### config.mk
export PLATFORM = ihp-sg13g2
export DESIGN_NAME = mem_bus_ctrl_flat
export DESIGN_NICKNAME = d
export VERILOG_FILES = /design/src/rtl/mem_bus_ctrl_if.sv /design/src/rtl/mem_bus_ctrl.sv /design/src/flat_wrapper.sv
export SDC_FILE = /design/constraint.sdc
export NUM_CORES = 1
export LEC_CHECK = 0
export ABC_AREA = 1
export BUFFER_PORTS_ARGS = -buffer_cell sg13g2_buf_4
export CAP_MARGIN = 20
export CORE_MARGIN = 24
export CORE_UTILIZATION = 55
export DETAILED_ROUTE_END_ITERATION = 10
export HOLD_SLACK_MARGIN = 0.12
export PLACE_DENSITY_LB_ADDON = 0.1
export SETUP_SLACK_MARGIN = 0.2
export SLEW_MARGIN = 20
export SYNTH_ARGS = -nofsm -noshare
export SYNTH_HDL_FRONTEND = slang
export SYNTH_SLANG_ARGS = --single-unit
### constraint.sdc
create_clock -name clk -period 2.6 [get_ports clk]
set_clock_uncertainty 0.1 [all_clocks]
set_input_delay 0.13 -clock clk [delete_from_list [all_inputs] [get_ports clk]]
set_output_delay 0.13 -clock clk [all_outputs]
set_load 0.01 [all_outputs]
### src/rtl/mem_bus_ctrl_if.sv
// Data-memory bus between the MEM-stage access controller (master) and the
// data memory (slave): request valid/ready handshake plus a read-data return.
interface mem_bus_ctrl_if;
  logic        mem_valid;
  logic        mem_ready;
  logic [31:0] mem_addr;
  logic [3:0]  mem_wen;
  logic [31:0] mem_wdata;
  logic        mem_rvalid;
  logic [31:0] mem_rdata;

  modport master (
    output mem_valid,
    output mem_addr,
    output mem_wen,
    output mem_wdata,
    input  mem_ready,
    input  mem_rvalid,
    input  mem_rdata
  );

  modport slave (
    input  mem_valid,
    input  mem_addr,
    input  mem_wen,
    input  mem_wdata,
    output mem_ready,
    output mem_rvalid,
    output mem_rdata
  );
endinterface

### src/rtl/mem_bus_ctrl.sv
// MEM-stage data-memory access controller: issues one aligned request per
// instruction, stalls until it completes, and returns the extended load result.
module mem_bus_ctrl #(
  parameter int TIMEOUT = 64
) (
  input  logic                  clk,
  input  logic                  rst_n,
  input  logic                  req_valid,
  input  logic [1:0]            req_op,
  input  logic [1:0]            req_size,
  input  logic [31:0]           req_addr,
  input  logic [3:0]            req_wen,
  input  logic [31:0]           req_wdata,
  input  logic                  req_bus_err,
  output logic                  stall,
  mem_bus_ctrl_if.master        bus,
  output logic                  resp_valid,
  output logic                  resp_err,
  output logic [31:0]           resp_data
);

  typedef enum logic [1:0] {
    IDLE,
    REQ,
    WAIT,
    RESP
  } state_t;

  localparam logic [1:0]  OP_SEXT    = 2'b01;
  localparam logic [1:0]  OP_STORE   = 2'b11;
  localparam logic [1:0]  SIZE_BYTE  = 2'b00;
  localparam logic [1:0]  SIZE_HALF  = 2'b01;
  localparam logic [15:0] TIMER_LAST = 16'(TIMEOUT - 1);

  state_t      state;
  state_t      state_next;

  logic [31:0] addr_q;
  logic [3:0]  wen_q;
  logic [31:0] wdata_q;
  logic [1:0]  op_q;
  logic [1:0]  size_q;
  logic [15:0] timer;
  logic        err_q;

  logic        upstream_err;
  logic        timer_expired;
  logic        is_store;
  logic [7:0]  byte_lane;
  logic [15:0] half_lane;
  logic [31:0] load_data;

  assign upstream_err  = req_bus_err && (req_op != 2'b00);
  assign timer_expired = (timer >= TIMER_LAST);
  assign is_store      = (op_q == OP_STORE);

  assign bus.mem_addr  = addr_q;
  assign bus.mem_wen   = wen_q;
  assign bus.mem_wdata = wdata_q;

  always_ff @(posedge clk or negedge rst_n) begin
    if (!rst_n) begin
      state <= IDLE;
    end else begin
      state <= state_next;
    end
  end

  // A handshake that completes in the last allowed cycle beats the timeout.
  always_comb begin
    state_next = state;
    case (state)
      IDLE: begin
        if (upstream_err) begin
          state_next = RESP;
        end else if (req_valid) begin
          state_next = REQ;
        end
      end
      REQ: begin
        if (bus.mem_ready) begin
          state_next = is_store ? RESP : WAIT;
        end else if (timer_expired) begin
          state_next = RESP;
        end
      end
      WAIT: begin
        if (bus.mem_rvalid || timer_expired) begin
          state_next = RESP;
        end
      end
      RESP: begin
        state_next = IDLE;
      end
      default: begin
        state_next = IDLE;
      end
    endcase
  end

  // Request fields are latched once on acceptance so the bus sees them stable.
  always_ff @(posedge clk or negedge rst_n) begin
    if (!rst_n) begin
      addr_q    <= '0;
      wen_q     <= '0;
      wdata_q   <= '0;
      op_q      <= '0;
      size_q    <= '0;
      timer     <= '0;
      err_q     <= 1'b0;
      resp_data <= '0;
    end else begin
      case (state)
        IDLE: begin
          if (upstream_err) begin
            err_q <= 1'b1;
          end else if (req_valid) begin
            addr_q  <= req_addr;
            wen_q   <= req_wen;
            wdata_q <= req_wdata;
            op_q    <= req_op;
            size_q  <= req_size;
            timer   <= '0;
            err_q   <= 1'b0;
          end
        end
        REQ: begin
          timer <= timer + 16'd1;
          if (!bus.mem_ready && timer_expired) begin
            err_q <= 1'b1;
          end
        end
        WAIT: begin
          timer <= timer + 16'd1;
          if (bus.mem_rvalid) begin
            resp_data <= load_data;
          end else if (timer_expired) begin
            err_q <= 1'b1;
          end
        end
        default: begin
        end
      endcase
    end
  end

  // Byte offset k sits at [31-8k:24-8k]; halfword offset 0 is the upper half.
  always_comb begin
    byte_lane = 8'h00;
    half_lane = 16'h0000;
    load_data = bus.mem_rdata;
    case (addr_q[1:0])
      2'd0:    byte_lane = bus.mem_rdata[31:24];
      2'd1:    byte_lane = bus.mem_rdata[23:16];
      2'd2:    byte_lane = bus.mem_rdata[15:8];
      default: byte_lane = bus.mem_rdata[7:0];
    endcase
    half_lane = addr_q[1] ? bus.mem_rdata[15:0] : bus.mem_rdata[31:16];
    if (size_q == SIZE_BYTE) begin
      load_data = (op_q == OP_SEXT) ? {{24{byte_lane[7]}}, byte_lane}
                                    : {24'h000000, byte_lane};
    end else if (size_q == SIZE_HALF) begin
      load_data = (op_q == OP_SEXT) ? {{16{half_lane[15]}}, half_lane}
                                    : {16'h0000, half_lane};
    end
  end

  always_comb begin
    stall         = 1'b0;
    bus.mem_valid = 1'b0;
    resp_valid    = 1'b0;
    resp_err      = 1'b0;
    case (state)
      IDLE: begin
        stall = req_valid || upstream_err;
      end
      REQ: begin
        stall         = 1'b1;
        bus.mem_valid = 1'b1;
      end
      WAIT: begin
        stall = 1'b1;
      end
      RESP: begin
        resp_valid = 1'b1;
        resp_err   = err_q;
      end
      default: begin
      end
    endcase
    stall = stall && rst_n;
  end

endmodule
### src/flat_wrapper.sv
// flat-port wrapper written by rule: the top's interface ports become plain ports
module mem_bus_ctrl_flat 
#(
  parameter int TIMEOUT = 64
)
  (clk, rst_n, req_valid, req_op, req_size, req_addr, req_wen, req_wdata, req_bus_err, stall, resp_valid, resp_err, resp_data, bus_mem_valid, bus_mem_addr, bus_mem_wen, bus_mem_wdata, bus_mem_ready, bus_mem_rvalid, bus_mem_rdata);
  mem_bus_ctrl_if bus_i ();
  input  logic clk;
  input  logic rst_n;
  input  logic req_valid;
  input  logic [1:0] req_op;
  input  logic [1:0] req_size;
  input  logic [31:0] req_addr;
  input  logic [3:0] req_wen;
  input  logic [31:0] req_wdata;
  input  logic req_bus_err;
  output logic stall;
  output logic resp_valid;
  output logic resp_err;
  output logic [31:0] resp_data;
  output wire logic [$bits(bus_i.mem_valid)-1:0] bus_mem_valid;
  output wire logic [$bits(bus_i.mem_addr)-1:0] bus_mem_addr;
  output wire logic [$bits(bus_i.mem_wen)-1:0] bus_mem_wen;
  output wire logic [$bits(bus_i.mem_wdata)-1:0] bus_mem_wdata;
  input wire logic [$bits(bus_i.mem_ready)-1:0] bus_mem_ready;
  input wire logic [$bits(bus_i.mem_rvalid)-1:0] bus_mem_rvalid;
  input wire logic [$bits(bus_i.mem_rdata)-1:0] bus_mem_rdata;
  assign bus_mem_valid = bus_i.mem_valid;
  assign bus_mem_addr = bus_i.mem_addr;
  assign bus_mem_wen = bus_i.mem_wen;
  assign bus_mem_wdata = bus_i.mem_wdata;
  assign bus_i.mem_ready = bus_mem_ready;
  assign bus_i.mem_rvalid = bus_mem_rvalid;
  assign bus_i.mem_rdata = bus_mem_rdata;
  mem_bus_ctrl #(.TIMEOUT(TIMEOUT)) u_core (.clk(clk), .rst_n(rst_n), .req_valid(req_valid), .req_op(req_op), .req_size(req_size), .req_addr(req_addr), .req_wen(req_wen), .req_wdata(req_wdata), .req_bus_err(req_bus_err), .stall(stall), .bus(bus_i), .resp_valid(resp_valid), .resp_err(resp_err), .resp_data(resp_data));
endmodule
# ---- Yosys cells after proc, flatten, opt, wreduce, memory -nomap -nowiden
# Cells that the tools add are included.
dict set report op_classes {
  addsub 1
  magnitude_cmp 1
  n_bitwise 1
  eq_ne 16
  reduce_logical 18
  n_mux 26
}
# operator count
set op_table {}
lappend op_table {{$mux W32} 4}
lappend op_table {{$mux W16} 3}
lappend op_table {{$pmux W16 S2} 1}
lappend op_table {{$pmux W8 S3} 1}
lappend op_table {{$add A16 B1 Y16 const B} 1}
lappend op_table {{$ge A16 B6 Y1 const B} 1}
lappend op_table {{$mux W2} 5}
lappend op_table {{$mux W1} 9}
lappend op_table {{$reduce_and A3 Y1} 3}
lappend op_table {{$eq A2 B1 Y1 const B} 4}
lappend op_table {{$eq A2 B2 Y1 const B} 4}
lappend op_table {{$pmux W2 S4} 1}
lappend op_table {{$logic_not A2 Y1} 3}
lappend op_table {{$ne A2 B1 Y1 const B} 3}
lappend op_table {{$ne A2 B2 Y1 const B} 3}
lappend op_table {{$ne A3 B2 Y1 const B} 2}
lappend op_table {{$reduce_and A5 Y1} 1}
lappend op_table {{$reduce_bool A2 Y1} 2}
lappend op_table {{$logic_and A1 B1 Y1} 3}
lappend op_table {{$pmux W1 S3} 1}
lappend op_table {{$reduce_bool A3 Y1} 1}
lappend op_table {{$logic_or A1 B1 Y1} 2}
lappend op_table {{$pmux W1 S2} 1}
lappend op_table {{$reduce_and A2 Y1} 1}
lappend op_table {{3 further kinds} 3}
dict set report word_totals {
  regBits 123
  wordCells 72
  out_inout_bits 104
}

# ---- Logic depth before layout (Yosys ltp)
# Gate-level depths: netlist (run 1).
dict set report depth {
  word_depth 5
  mapped_depth 10
  mapped_depth_nobuf 9
}

# ---- Least setup slack after synthesis (run 1)
# No wires, ideal clock.
dict set report synth_path {
  path_type {register to register}
  from {register u_core.timer[1]}
  to {register u_core.timer[15]}
  t_arrival_ps 982
  t_required_ps 2381
  synth_period_minus_slack_ps 1201
  n_path_buf 0
  setup_time_ps 119
  path_stages_with_launch 8
  setup_slack_ps 1399
  path_cell_list {dfrbpq_1 -> nand3_1 -> nor3_2 -> nand4_1 -> nor3_2 -> nand3_1 -> nand2_1 -> nor2b_2}
}
dict set report synth_via {
  elab_chain_cells 2
}
# item line_no
set synth_lines {}
lappend synth_lines {{from (decl)} mem_bus_ctrl.sv:43} ;# logic [15:0] timer;
lappend synth_lines {{from (signal assigned)} mem_bus_ctrl.sv:128} ;# timer <= timer + 16'd1;
lappend synth_lines {{from (signal assigned)} mem_bus_ctrl.sv:134} ;# timer <= timer + 16'd1;
lappend synth_lines {{$add A16 B1 Y16} {mem_bus_ctrl.sv:128, mem_bus_ctrl.sv:134}}
lappend synth_lines {{$pmux W16 S2} mem_bus_ctrl.sv:113} ;# case (state)
# Every way passes these cells.
# A chain may end at the register's enable or synchronous reset.

# ---- Worst setup path in the final report (run 1)
dict set report layout_path {
  from {register u_core.state[1]}
  to {register u_core.resp_data[18]}
}
dict set report layout_via {
  elab_chain_cells 2
}
# item line_no
set layout_lines {}
lappend layout_lines {{from (decl)} mem_bus_ctrl.sv:35} ;# state_t state;
lappend layout_lines {{from (signal assigned)} mem_bus_ctrl.sv:65} ;# state <= state_next;
lappend layout_lines {{$eq A2 B2 Y1} mem_bus_ctrl.sv:113}
lappend layout_lines {{$reduce_and A2 Y1 (no source line)} n/a}
lappend layout_lines {{to (signal assigned)} mem_bus_ctrl.sv:136} ;# resp_data <= load_data;
lappend layout_lines {{to (decl)} mem_bus_ctrl.sv:19} ;# output logic [31:0] resp_data
# Every way passes these cells.

==> run_results.csv, run 1 <==
group,metric,value,unit
yosys,syn-mean-instance-area,19.97,sq um
worst_setup_path,path_buf_inv,5,
sta,max_freq,488.8,MHz
worst_setup_path,worstRegToRegCells,9,
routing,post-route-drc-count,0,
power,power_density,556.3,nW/um^2
die,die_y,183.0,um
die,start_util,56.19,%
worst_setup_path,crit_fanout,8,
routing,avgRoutedWirePerCell,38.90,um
sta,drv_slew,0,
yosys,syn_inst,502,
die,die_w,183.0,um
worst_setup_path,crit_family,"buffers and inverters",
worst_setup_path,cp_data_arrival_time,2.25,ns
worst_setup_path,worstSetupPathType,"register to register",
sta,fanout_violations,1,
cells_and_area,post_layout_nonfiller_instances,913,
flow_run,cap_violations,0,
sta,hold_viol,0,
worst_setup_path,cp_slowest_cell,"dlygate4sd3_1",
worst_setup_path,worstReg2RegStart,"u_core.state[1]",
cells_and_area,post-route-cell-area,16070,sq um
sta,slew_headroom,85.06,%
die,io_pins,214,
sta,rsz0062_at_grt,"no",
yosys,synth_warnings,1,
placement,place_ws,0.7213,ns
sta,setup-tns-final,0,ns
sta,setup_slack,0.5542,ns
clock_tree,cts_tree,"done",
worst_setup_path,path_cells,"inv_1 > nor2_1 > inv_1 > nor2_2 > inv_1 > a21oi_1 > dlygate4sd3_1 > a22oi_1 > dlygate4sd3_1",
sta,tightest_slew,0.3746,ns
sta,fin_crit,2.046,ns
routing,ant_nets,0,
routing,vias,6036,
placement,dp_hpwl,20.81,mm
grt,grt_pass1_vias,6096,
worst_setup_path,r2r_slack,0.55,ns
worst_setup_path,rr_endpoint,"u_core.resp_data[18]",
worst_setup_path,worst_setup_path_start_kind,"register",
die,num_tap_cells,0,
yosys,mappedNetlistArea,10030,sq um
power,peakVddDrop,0.007315,V
die,die-area,33490,sq um
clock_tree,root_buffer,"buf_4",
grt,grt_max_degree,17,
placement,placed_area,13290,sq um
worst_setup_path,cp-end-kind,"register",
clock_tree,ctsResizeCount,0,
worst_setup_path,crit_top_cell,"inv_1",
routing,vias_per_cell,6.611,
placement,io_buffer_count,213,
clock_tree,clk_pin_slew,0.04,ns
worst_setup_path,critPathRequiredTime,2.81,ns
run_status,violations,"fanout limit",
clock_tree,htree_num_levels,5,
worst_setup_path,critPathMaxStageDelay,0.42,ns
cells_and_area,layout_commonest_cell,"buf_4",
yosys,synthesis.nets,612,
run_status,outcome,"finished, violations left",
placement,gp_congestion,0.5887,
routing,drt_iter0_drc,555,
cells_and_area,drive_above_1_share,29.57,%
grt,grt_usage,14.03,%
clock_tree,clock_latency,0.43,ns
power,power_leakage,0.3177,uW
cells_and_area,final_cell_mix,"246 x buf_4, 123 x dfrbpq_1, 116 x dlygate4sd3_1, 84 x mux2_1, 66 x inv_1",
sta,setup_viol,0,
die,std_cell_rows,35,
clock_tree,cts_buffers,49,
grt,grt-ovfl-total,0,
yosys,synth_seq_area_share,60.11,%
cells_and_area,syn2layout_area_growth,60.24,%
min_path,hp-class,"primary input to async pin",
yosys,ys_seq_elements,123,
yosys,synth_cell_type_count,26,
placement,placed_cells,743,
routing,routed_wl,35.52,mm
die,design.core.area,17840,sq um
clock_tree,cts_buffer_depth,3,
cells_and_area,utilization,90.04,%
cells_and_area,diodes,0,
clock_tree,cts_sinks,123,
cells_and_area,nNetsFinal,1020,
routing,first_pass_iters,5,
grt,grt_antenna_before_repair,0,
grt,grt_pass1_wl,51.25,mm
sta,period_share,78.69,%
-- flip-flops by register name, indices dropped and copies added (netlist names) --
register / flops
u_core.bus.mem_addr: 32
u_core.bus.mem_wdata: 32
u_core.resp_data: 32
u_core.timer: 16
u_core.bus.mem_wen: 4
u_core.op_q: 2
u_core.size_q: 2
u_core.state: 2
u_core.err_q: 1
-- report_power, final --
group / total, uW / internal, uW / switching (uW)
logic: 3110 / 1630 / 1480
clock network: 1550 / 919 / 626
registers: 4280 / 3810 / 470
total: 8940 / 6360 / 2580
-- kinds of logic after synthesis --
| kind of cell | count (synthesis) | synth area share (%) |
|---|---|---|
| flip-flops | 123 | 60.11 |
| multiplexers | 84 | 15.20 |
| AND/OR/NAND/NOR | 90 | 7.565 |
| buffers and inverters | 86 | 5.448 |
| AO/OA/AOI/OAI | 119 | 11.68 |
-- final cells by class --
cell class,instances,area (sq um)
timing repair buffer,381,5363
multi-input combinational,293,3455
clock inverter,5,27.22
inverter,62,339.3
sequential,123,6026
fill,397,1778
clock buffer,49,856.4
-- per-layer routing --
| layer | track usage (%) | vias up | routed length [um] |
|---|---|---|---|
| Metal5 | 0 | - | 81 |
| Metal4 | 1.605 | 14 | 3433 |
| Metal3 | 19.80 | 456 | 14250 |
| Metal2 | 36.85 | 2900 | 17760 |
| Metal1 | - | 2666 | - |
-- worst max-delay path by stage --
stage                                from                      end  slack, ns  depth (start not counted)
after global routing            req_op[0]  u_core.bus.mem_addr[23]       0.50                          8
final                     u_core.state[1]     u_core.resp_data[18]       0.55                          9
after global placement          req_op[0]  u_core.bus.mem_addr[20]       0.81                          7
after floorplan           u_core.timer[1]         u_core.timer[15]       1.40                          7
after detailed placement        req_op[0]  u_core.bus.mem_addr[22]       0.72                          7
after CTS                 u_core.state[1]     u_core.resp_data[18]       0.78                          9
-- through the flow --
step / power [uW] / hold slack (ns)
finish: 8938 / 0.1779
global route: 9255 / 0.1556
CTS: 8559 / 0.1539
global placement: 6805 / 0.1855
detailed placement: 6898 / 0.1791
floorplan: 5380 / 0.1270
-- synth_stat cells --
master	count	area (sq um)
nor4_1	1	10.89
inv_1	61	332.0
a221oi_1	2	29.03
a21oi_1	54	489.9
nor3_2	2	32.66
nor3_1	6	54.43
nor2b_2	1	12.70
inv_2	1	7.258
nor2b_1	1	9.072
nand3b_1	1	12.70
a21o_1	1	12.70
a21oi_2	1	14.52
nand4_1	5	54.43
nand2_1	34	246.8
dfrbpq_1	123	6026
and2_1	2	18.14
a22oi_1	40	433.9
buf_4	1	14.52
and3_1	1	12.70
nand3_1	12	108.9
mux2_1	84	1524
o21ai_1	21	190.5
buf_2	14	127.0
buf_1	9	65.32
nor2_1	21	152.4
nor2_2	3	32.66
-- what timing repair did --
item,in CTS,in global routing
hold buffers,116,0
hold endpoints to repair,128,0
setup buffers,0,0
-- worst reg2reg max path, stage delays in order, from the launching register on --
cell	delay [ns]
dfrbpq_1	0.25
inv_1	0.06
nor2_1	0.17
inv_1	0.12
nor2_2	0.11
inv_1	0.15
a21oi_1	0.11
dlygate4sd3_1	0.39
a22oi_1	0.06
dlygate4sd3_1	0.42
Power figures use the tool's default switching activity.
==> run 2: changes to the inputs <==
--- a/config.mk
+++ b/config.mk
@@ -9,7 +9,7 @@
 export BUFFER_PORTS_ARGS = -buffer_cell sg13g2_buf_4
 export CAP_MARGIN = 20
 export CORE_MARGIN = 24
-export CORE_UTILIZATION = 55
+export CORE_UTILIZATION = 51
 export DETAILED_ROUTE_END_ITERATION = 10
 export HOLD_SLACK_MARGIN = 0.12
 export PLACE_DENSITY_LB_ADDON = 0.1
==> constraint.sdc (replaced) <==
create_clock -name clk -period 2.1 [get_ports clk]
set_clock_uncertainty 0.1 [all_clocks]
set_input_delay 0.105 -clock clk [delete_from_list [all_inputs] [get_ports clk]]
set_output_delay 0.105 -clock clk [all_outputs]
set_load 0.01 [all_outputs]
==> run 2 against run 1 <==
Compared with the run above: the flow still finishes with violations (fanout limit); via count shrank 6.7%; count of clock-buffer cells in the layout is the same; die area grew 5.8%; critical path type unchanged; largest cell class unchanged.
==> run_results.csv, run 2 (synthesis results as in run 1) <==
group,metric,value,unit
run_status,outcome,"finished, violations left",
run_status,violations,"fanout limit",
power,p_int,9011,uW
worst_setup_path,cp_slowest_cell,"dlygate4sd3_1",
sta,slew_headroom,86.88,%
die,die_y,188.2,um
routing,routed_wl,32.16,mm
sta,tightest_slew,0.3290,ns
worst_setup_path,rr_endpoint,"u_core.err_q",
sta,max_freq,543.4,MHz
worst_setup_path,critPathRequiredTime,2.24,ns
die,std_cell_rows,36,
worst_setup_path,crit_path_start,"u_core.timer[10]",
grt,grt-ovfl-total,0,
die,design.core.area,19070,sq um
routing,drt_iter0_drc,485,
power,power,12190,uW
clock_tree,cts_buffers,49,
flow_run,cap_violations,0,
grt,grt_pass1_wl,47.51,mm
sta,fin_crit,1.840,ns
cells_and_area,nNetsFinal,1025,
sta,fanout_violations,1,
routing,vias_per_cell,6.132,
power,netSwitchingFraction,26.08,%
cells_and_area,drive_above_1_share,30.61,%
grt,grt_max_degree,17,
power,peakVddDrop,0.008342,V
routing,avgRoutedWirePerCell,35.04,um
routing,first_pass_iters,4,
clock_tree,cts_buffer_depth,3,
sta,setup_viol,0,
min_path,hp-class,"register to register",
clock_tree,clk_pin_slew,0.03,ns
power,pwr-share-comb,30.6,%
power,p_switching,3180,uW
worst_setup_path,endpoint,"u_core.err_q",
cells_and_area,post-route-cell-area,16770,sq um
die,die-area,35420,sq um
placement,dp_hpwl,20.20,mm
placement,io_buffer_count,213,
grt,grt_usage,11.99,%
placement,placed_cells,746,
worst_setup_path,crit_top_cell,"dlygate4sd3_1",
worst_setup_path,cp_data_arrival_time,1.98,ns
cells_and_area,fill_cells,459,
placement,placed_area,13330,sq um
clock_tree,cts_sinks,123,
worst_setup_path,worst_setup_path_start_kind,"register",
power,clockPowerShare,26.3,%
routing,post-route-drc-count,0,
worst_setup_path,worstReg2RegStart,"u_core.timer[10]",
routing,wl_metal3,13.74,mm
die,num_tap_cells,0,
power,seq_power_share,43.1,%
routing,wl_metal2,17.05,mm
worst_setup_path,crit_family,"buffers and inverters",
die,die_w,188.2,um
power,power_leakage,0.3698,uW
routing,vias,5629,
clock_tree,clock_latency,0.36,ns
clock_tree,cts_tree,"done",
clock_tree,root_buffer,"buf_8",
worst_setup_path,path_buf_inv,3,
worst_setup_path,r2r_slack,0.26,ns
worst_setup_path,critPathMaxStageDelay,0.39,ns
routing,ant_nets,0,
sta,period_share,87.63,%
cells_and_area,final_cell_mix,"215 x buf_4, 122 x dfrbpq_1, 113 x dlygate4sd3_1, 84 x mux2_1, 65 x inv_1",
die,start_util,52.57,%
cells_and_area,syn2layout_area_growth,67.25,%
worst_setup_path,worstSetupPathType,"register to register",
cells_and_area,post_layout_nonfiller_instances,918,
worst_setup_path,path_cells,"inv_1 > nand4_1 > nor4_2 > nand2_2 > nor2_2 > nor2_1 > nand2_1 > dlygate4sd3_1 > a21oi_1 > dlygate4sd3_1",
power,power_density,727.0,nW/um^2
worst_setup_path,crit_fanout,4,
worst_setup_path,worstRegToRegCells,10,
clock_tree,htree_num_levels,5,
sta,rsz0062_at_grt,"no",
sta,drv_slew,0,
sta,setup-tns-final,0,ns
worst_setup_path,cp-end-kind,"register",
grt,grt_antenna_before_repair,0,
sta,hold_viol,0,
placement,gp_congestion,0.6022,
die,io_pins,214,
routing,wl_metal4,1.364,mm
grt,grt_pass1_vias,5906,
worst_setup_path,crit_cells,10,
cells_and_area,diodes,0,
cells_and_area,layout_commonest_cell,"buf_4",
==> run 2: changes by cell type in the layout (fill, tap and decap cells not counted), sizes merged <==
cell / previous run / this run
dlygate4sd3: 116 / 113
buf: 314 / 322
==> run 2: power by group through the flow <==
stage	logic [uW]	registers, uW	clock network, uW
after floorplan	1410	5250	0
after global placement	3240	5180	0
after detailed placement	3320	5200	0
after CTS	3540	5200	3180
after global routing	3990	5340	3340
final	3730	5250	3210
==> run 2: cell type report <==
class | count | area (sq um) | share of cell area [%]
Clock inverter | 5 | 27.22 | 0.1623
Inverter | 62 | 341.1 | 2.034
Clock buffer | 49 | 1504 | 8.970
Sequential cell | 123 | 6027 | 35.94
Multi-Input combinational cell | 293 | 3476 | 20.73
Timing Repair Buffer | 386 | 5392 | 32.16
==> run 2: routing by layer <==
metal	part of all wire, %	track usage (%)	vias to the layer above
Metal5	0.034	0	-
Metal4	4.2	0.5103	6
Metal3	43	17.96	219
Metal2	53	31.02	2727
Metal1	-	-	2677
==> run 2: worst min path at each step <==
stage	start	endpoint	slack [ns]	cells past startpoint
global placement	req_size[0]	u_core.size_q[0]	0.17	3
detailed placement	req_size[0]	u_core.size_q[0]	0.17	3
global route	req_wen[3]	u_core.bus.mem_wen[3]	0.20	3
finish	u_core.resp_data[25]	u_core.resp_data[25]	0.20	2
CTS	req_op[0]	u_core.op_q[0]	0.19	4
floorplan	rst_n	u_core.bus.mem_addr[0]	0.10	0
==> run 2: through the flow <==
stage	hold slack, ns	setup slack (ns)	util (%)
floorplan	0.1020	0.8986	-
global placement	0.1739	0.5826	69.89
detailed placement	0.1734	0.5220	69.89
CTS	0.1943	0.2283	87.60
global route	0.1995	0.1796	87.92
finish	0.2022	0.2598	87.92
==> run 2: worst min-delay path, delay by kind of cell, from the launching register on <==
family | cells | cell delay (ns)
AOI/OAI and AO/OA | 1 | 0.06
DFF | 1 | 0.18
buffers and inverters | 1 | 0.03
==> run 2: repair_timing <==
| item | CTS | global route |
|---|---|---|
| setup endpoints to repair | 0 | 1 |
| setup buffers | 0 | 5 |
| hold endpoints to repair | 138 | 0 |
| resized for setup | 0 | 6 |
| hold buffers | 113 | 0 |
==> run 3: changes to the inputs <==
--- a/config.mk
+++ b/config.mk
@@ -9,7 +9,7 @@
 export BUFFER_PORTS_ARGS = -buffer_cell sg13g2_buf_4
 export CAP_MARGIN = 20
 export CORE_MARGIN = 24
-export CORE_UTILIZATION = 51
+export CORE_UTILIZATION = 55
 export DETAILED_ROUTE_END_ITERATION = 10
 export HOLD_SLACK_MARGIN = 0.12
 export PLACE_DENSITY_LB_ADDON = 0.1
==> constraint.sdc (replaced) <==
create_clock -name clk -period 2.3 [get_ports clk]
set_clock_uncertainty 0.1 [all_clocks]
set_input_delay 0.115 -clock clk [delete_from_list [all_inputs] [get_ports clk]]
set_output_delay 0.115 -clock clk [all_outputs]
set_load 0.01 [all_outputs]
==> run 3 against run 2 <==
Compared with the run above: worst hold slack got worse by 0.031 ns; power decreased by 18%; global-route usage increased by 1.7 points; clock power decreased by 45%; core utilization increased by 2.2 points; the run still ends with fanout limit unresolved; routed wire length increased by 7.7%; final cell count decreased by 0.54%; non-clock buffer count decreased by 5; critical path depth decreased by 1; combinational power decreased by 7.8%; register-to-register slack improved by 0.15 ns; critical endpoint is now u_core.size_q[0]; via count increased by 4.9%.
==> run_results.csv, run 3 (synthesis results as in run 1) <==
group,metric,value,unit
power,power_leakage,0.3222,uW
clock_tree,cts_buffers,49,
worst_setup_path,critPathRequiredTime,2.49,ns
power,peakVddDrop,0.005181,V
clock_tree,htree_num_levels,5,
sta,setup_slack,0.2867,ns
sta,setup-tns-final,0,ns
die,start_util,56.19,%
run_status,violations,"fanout limit",
power,p_switching,2855,uW
sta,fanout_violations,1,
routing,post-route-drc-count,0,
power,power_density,623.7,nW/um^2
routing,avgRoutedWirePerCell,37.92,um
grt,grt_max_degree,17,
routing,wl_metal3,14.34,mm
cells_and_area,drive_above_1_share,30.34,%
cells_and_area,syn2layout_area_growth,60.37,%
die,die_y,183.0,um
routing,wl_metal4,2.358,mm
power,netSwitchingFraction,28.47,%
die,num_tap_cells,0,
grt,grt_pass1_wl,50.44,mm
sta,max_freq,496.7,MHz
placement,dp_hpwl,20.70,mm
worst_setup_path,cp-end-kind,"register",
sta,period_share,87.54,%
sta,slew_headroom,85.01,%
routing,wl_metal2,17.91,mm
die,std_cell_rows,35,
die,die-area,33490,sq um
placement,gp_congestion,0.6089,
sta,tightest_slew,0.3760,ns
cells_and_area,layout_commonest_cell,"buf_4",
clock_tree,clock_latency,0.43,ns
cells_and_area,diodes,0,
die,design.core.area,17840,sq um
cells_and_area,final_cell_mix,"246 x buf_4, 123 x dfrbpq_1, 116 x dlygate4sd3_1, 84 x mux2_1, 66 x inv_1",
die,die_w,183.0,um
clock_tree,cts_tree,"done",
die,io_pins,214,
grt,grt_antenna_before_repair,1,
power,p_int,7173,uW
cells_and_area,nNetsFinal,1020,
routing,first_pass_iters,5,
routing,ant_nets,0,
clock_tree,cts_sinks,123,
routing,routed_wl,34.63,mm
min_path,hp-class,"primary input to register",
sta,drv_slew,0,
placement,place_ws,0.6450,ns
worst_setup_path,worstSetupPathType,"primary input to register",
clock_tree,ctsResizeCount,0,
worst_setup_path,cp_data_arrival_time,2.20,ns
flow_run,cap_violations,0,
power,seq_power_share,48.2,%
routing,vias_per_cell,6.468,
sta,fin_crit,2.013,ns
clock_tree,cts_buffer_depth,3,
clock_tree,clk_pin_slew,0.04,ns
routing,vias,5905,
worst_setup_path,worst_setup_path_start_kind,"primary input",
routing,drt_iter0_drc,500,
grt,grt-ovfl-total,0,
worst_setup_path,crit_fanout,8,
run_status,outcome,"finished, violations left",
placement,io_buffer_count,213,
sta,rsz0062_at_grt,"no",
grt,grt_pass1_vias,6173,
sta,setup_viol,0,
grt,grt_usage,13.72,%
sta,hold_viol,0,
power,clockPowerShare,17.5,%
power,pwr-share-comb,34.3,%
clock_tree,root_buffer,"buf_4",
==> run 3: cell count changes in the layout (fill, tap and decap cells not counted), sizes merged <==
cell	previous run	this run
buf	322	314
dlygate4sd3	113	116
==> run 3: critical path: stages <==
cell and delay [ns]:
dlygate4sd3_1 0.37, buf_4 0.09, o21ai_1 0.25, nand3_1 0.23, nor2_1 0.36, buf_2 0.24
nand2_1 0.07, dlygate4sd3_1 0.40, o21ai_1 0.06
==> run 3: through the flow <==
step                      area, sq um  instances  utilization, %  hold slack [ns]  power, uW
final                           16080        913           90.11           0.1710      10030
after global routing            16080        913           90.11           0.1214      10410
after CTS                       16060        912           90.02           0.1402       9675
after detailed placement        13300        743           74.54           0.1824       7801
after global placement          13300        743           74.54           0.1749       7691
after floorplan                 10030        502               -           0.1120       6082
==> run 3: final timing paths <==
path | from | end | slack (ns) | cells past startpoint
worst max-delay path | req_op[0] | u_core.size_q[0] | 0.29 | 9
worst min-delay path | req_wdata[16] | u_core.bus.mem_wdata[16] | 0.17 | 3
worst max register to register | u_core.state[0] | u_core.size_q[0] | 0.41 | 7
worst min register to register | u_core.resp_data[8] | u_core.resp_data[8] | 0.21 | 2
max in group asynchronous | rst_n | u_core.bus.mem_addr[25] | 1.10 | 5
min in group asynchronous | rst_n | u_core.bus.mem_wdata[25] | 0.19 | 2
==> run 3: power by group through the flow <==
stage	clock, uW	combinational, uW	sequential (uW)
after floorplan	0	1290	4790
after global placement	0	2950	4740
after detailed placement	0	3040	4760
after CTS	1670	3250	4760
after global routing	1840	3660	4900
final	1750	3440	4830
==> run 3: final cells by class <==
class	instances	area (sq um)
Clock inverter	5	27.22
Sequential cell	123	6026
Multi-Input combinational cell	293	3455
Fill cell	374	1765
Inverter	62	339.3
Clock buffer	49	856.4
Timing Repair Buffer	381	5376
==> run 3: metal layers <==
layer	GRT usage [%]	share of wire, %	vias to the layer above
Metal1	-	-	2661
Metal2	36.06	52	2914
Metal3	19.66	41	324
Metal4	1.150	6.8	6
Metal5	0	0.055	-
==> run 3: what timing repair did <==
item,CTS,global route
hold buffers,115,1
endpoints found under the hold margin,137,1
setup buffers,0,0
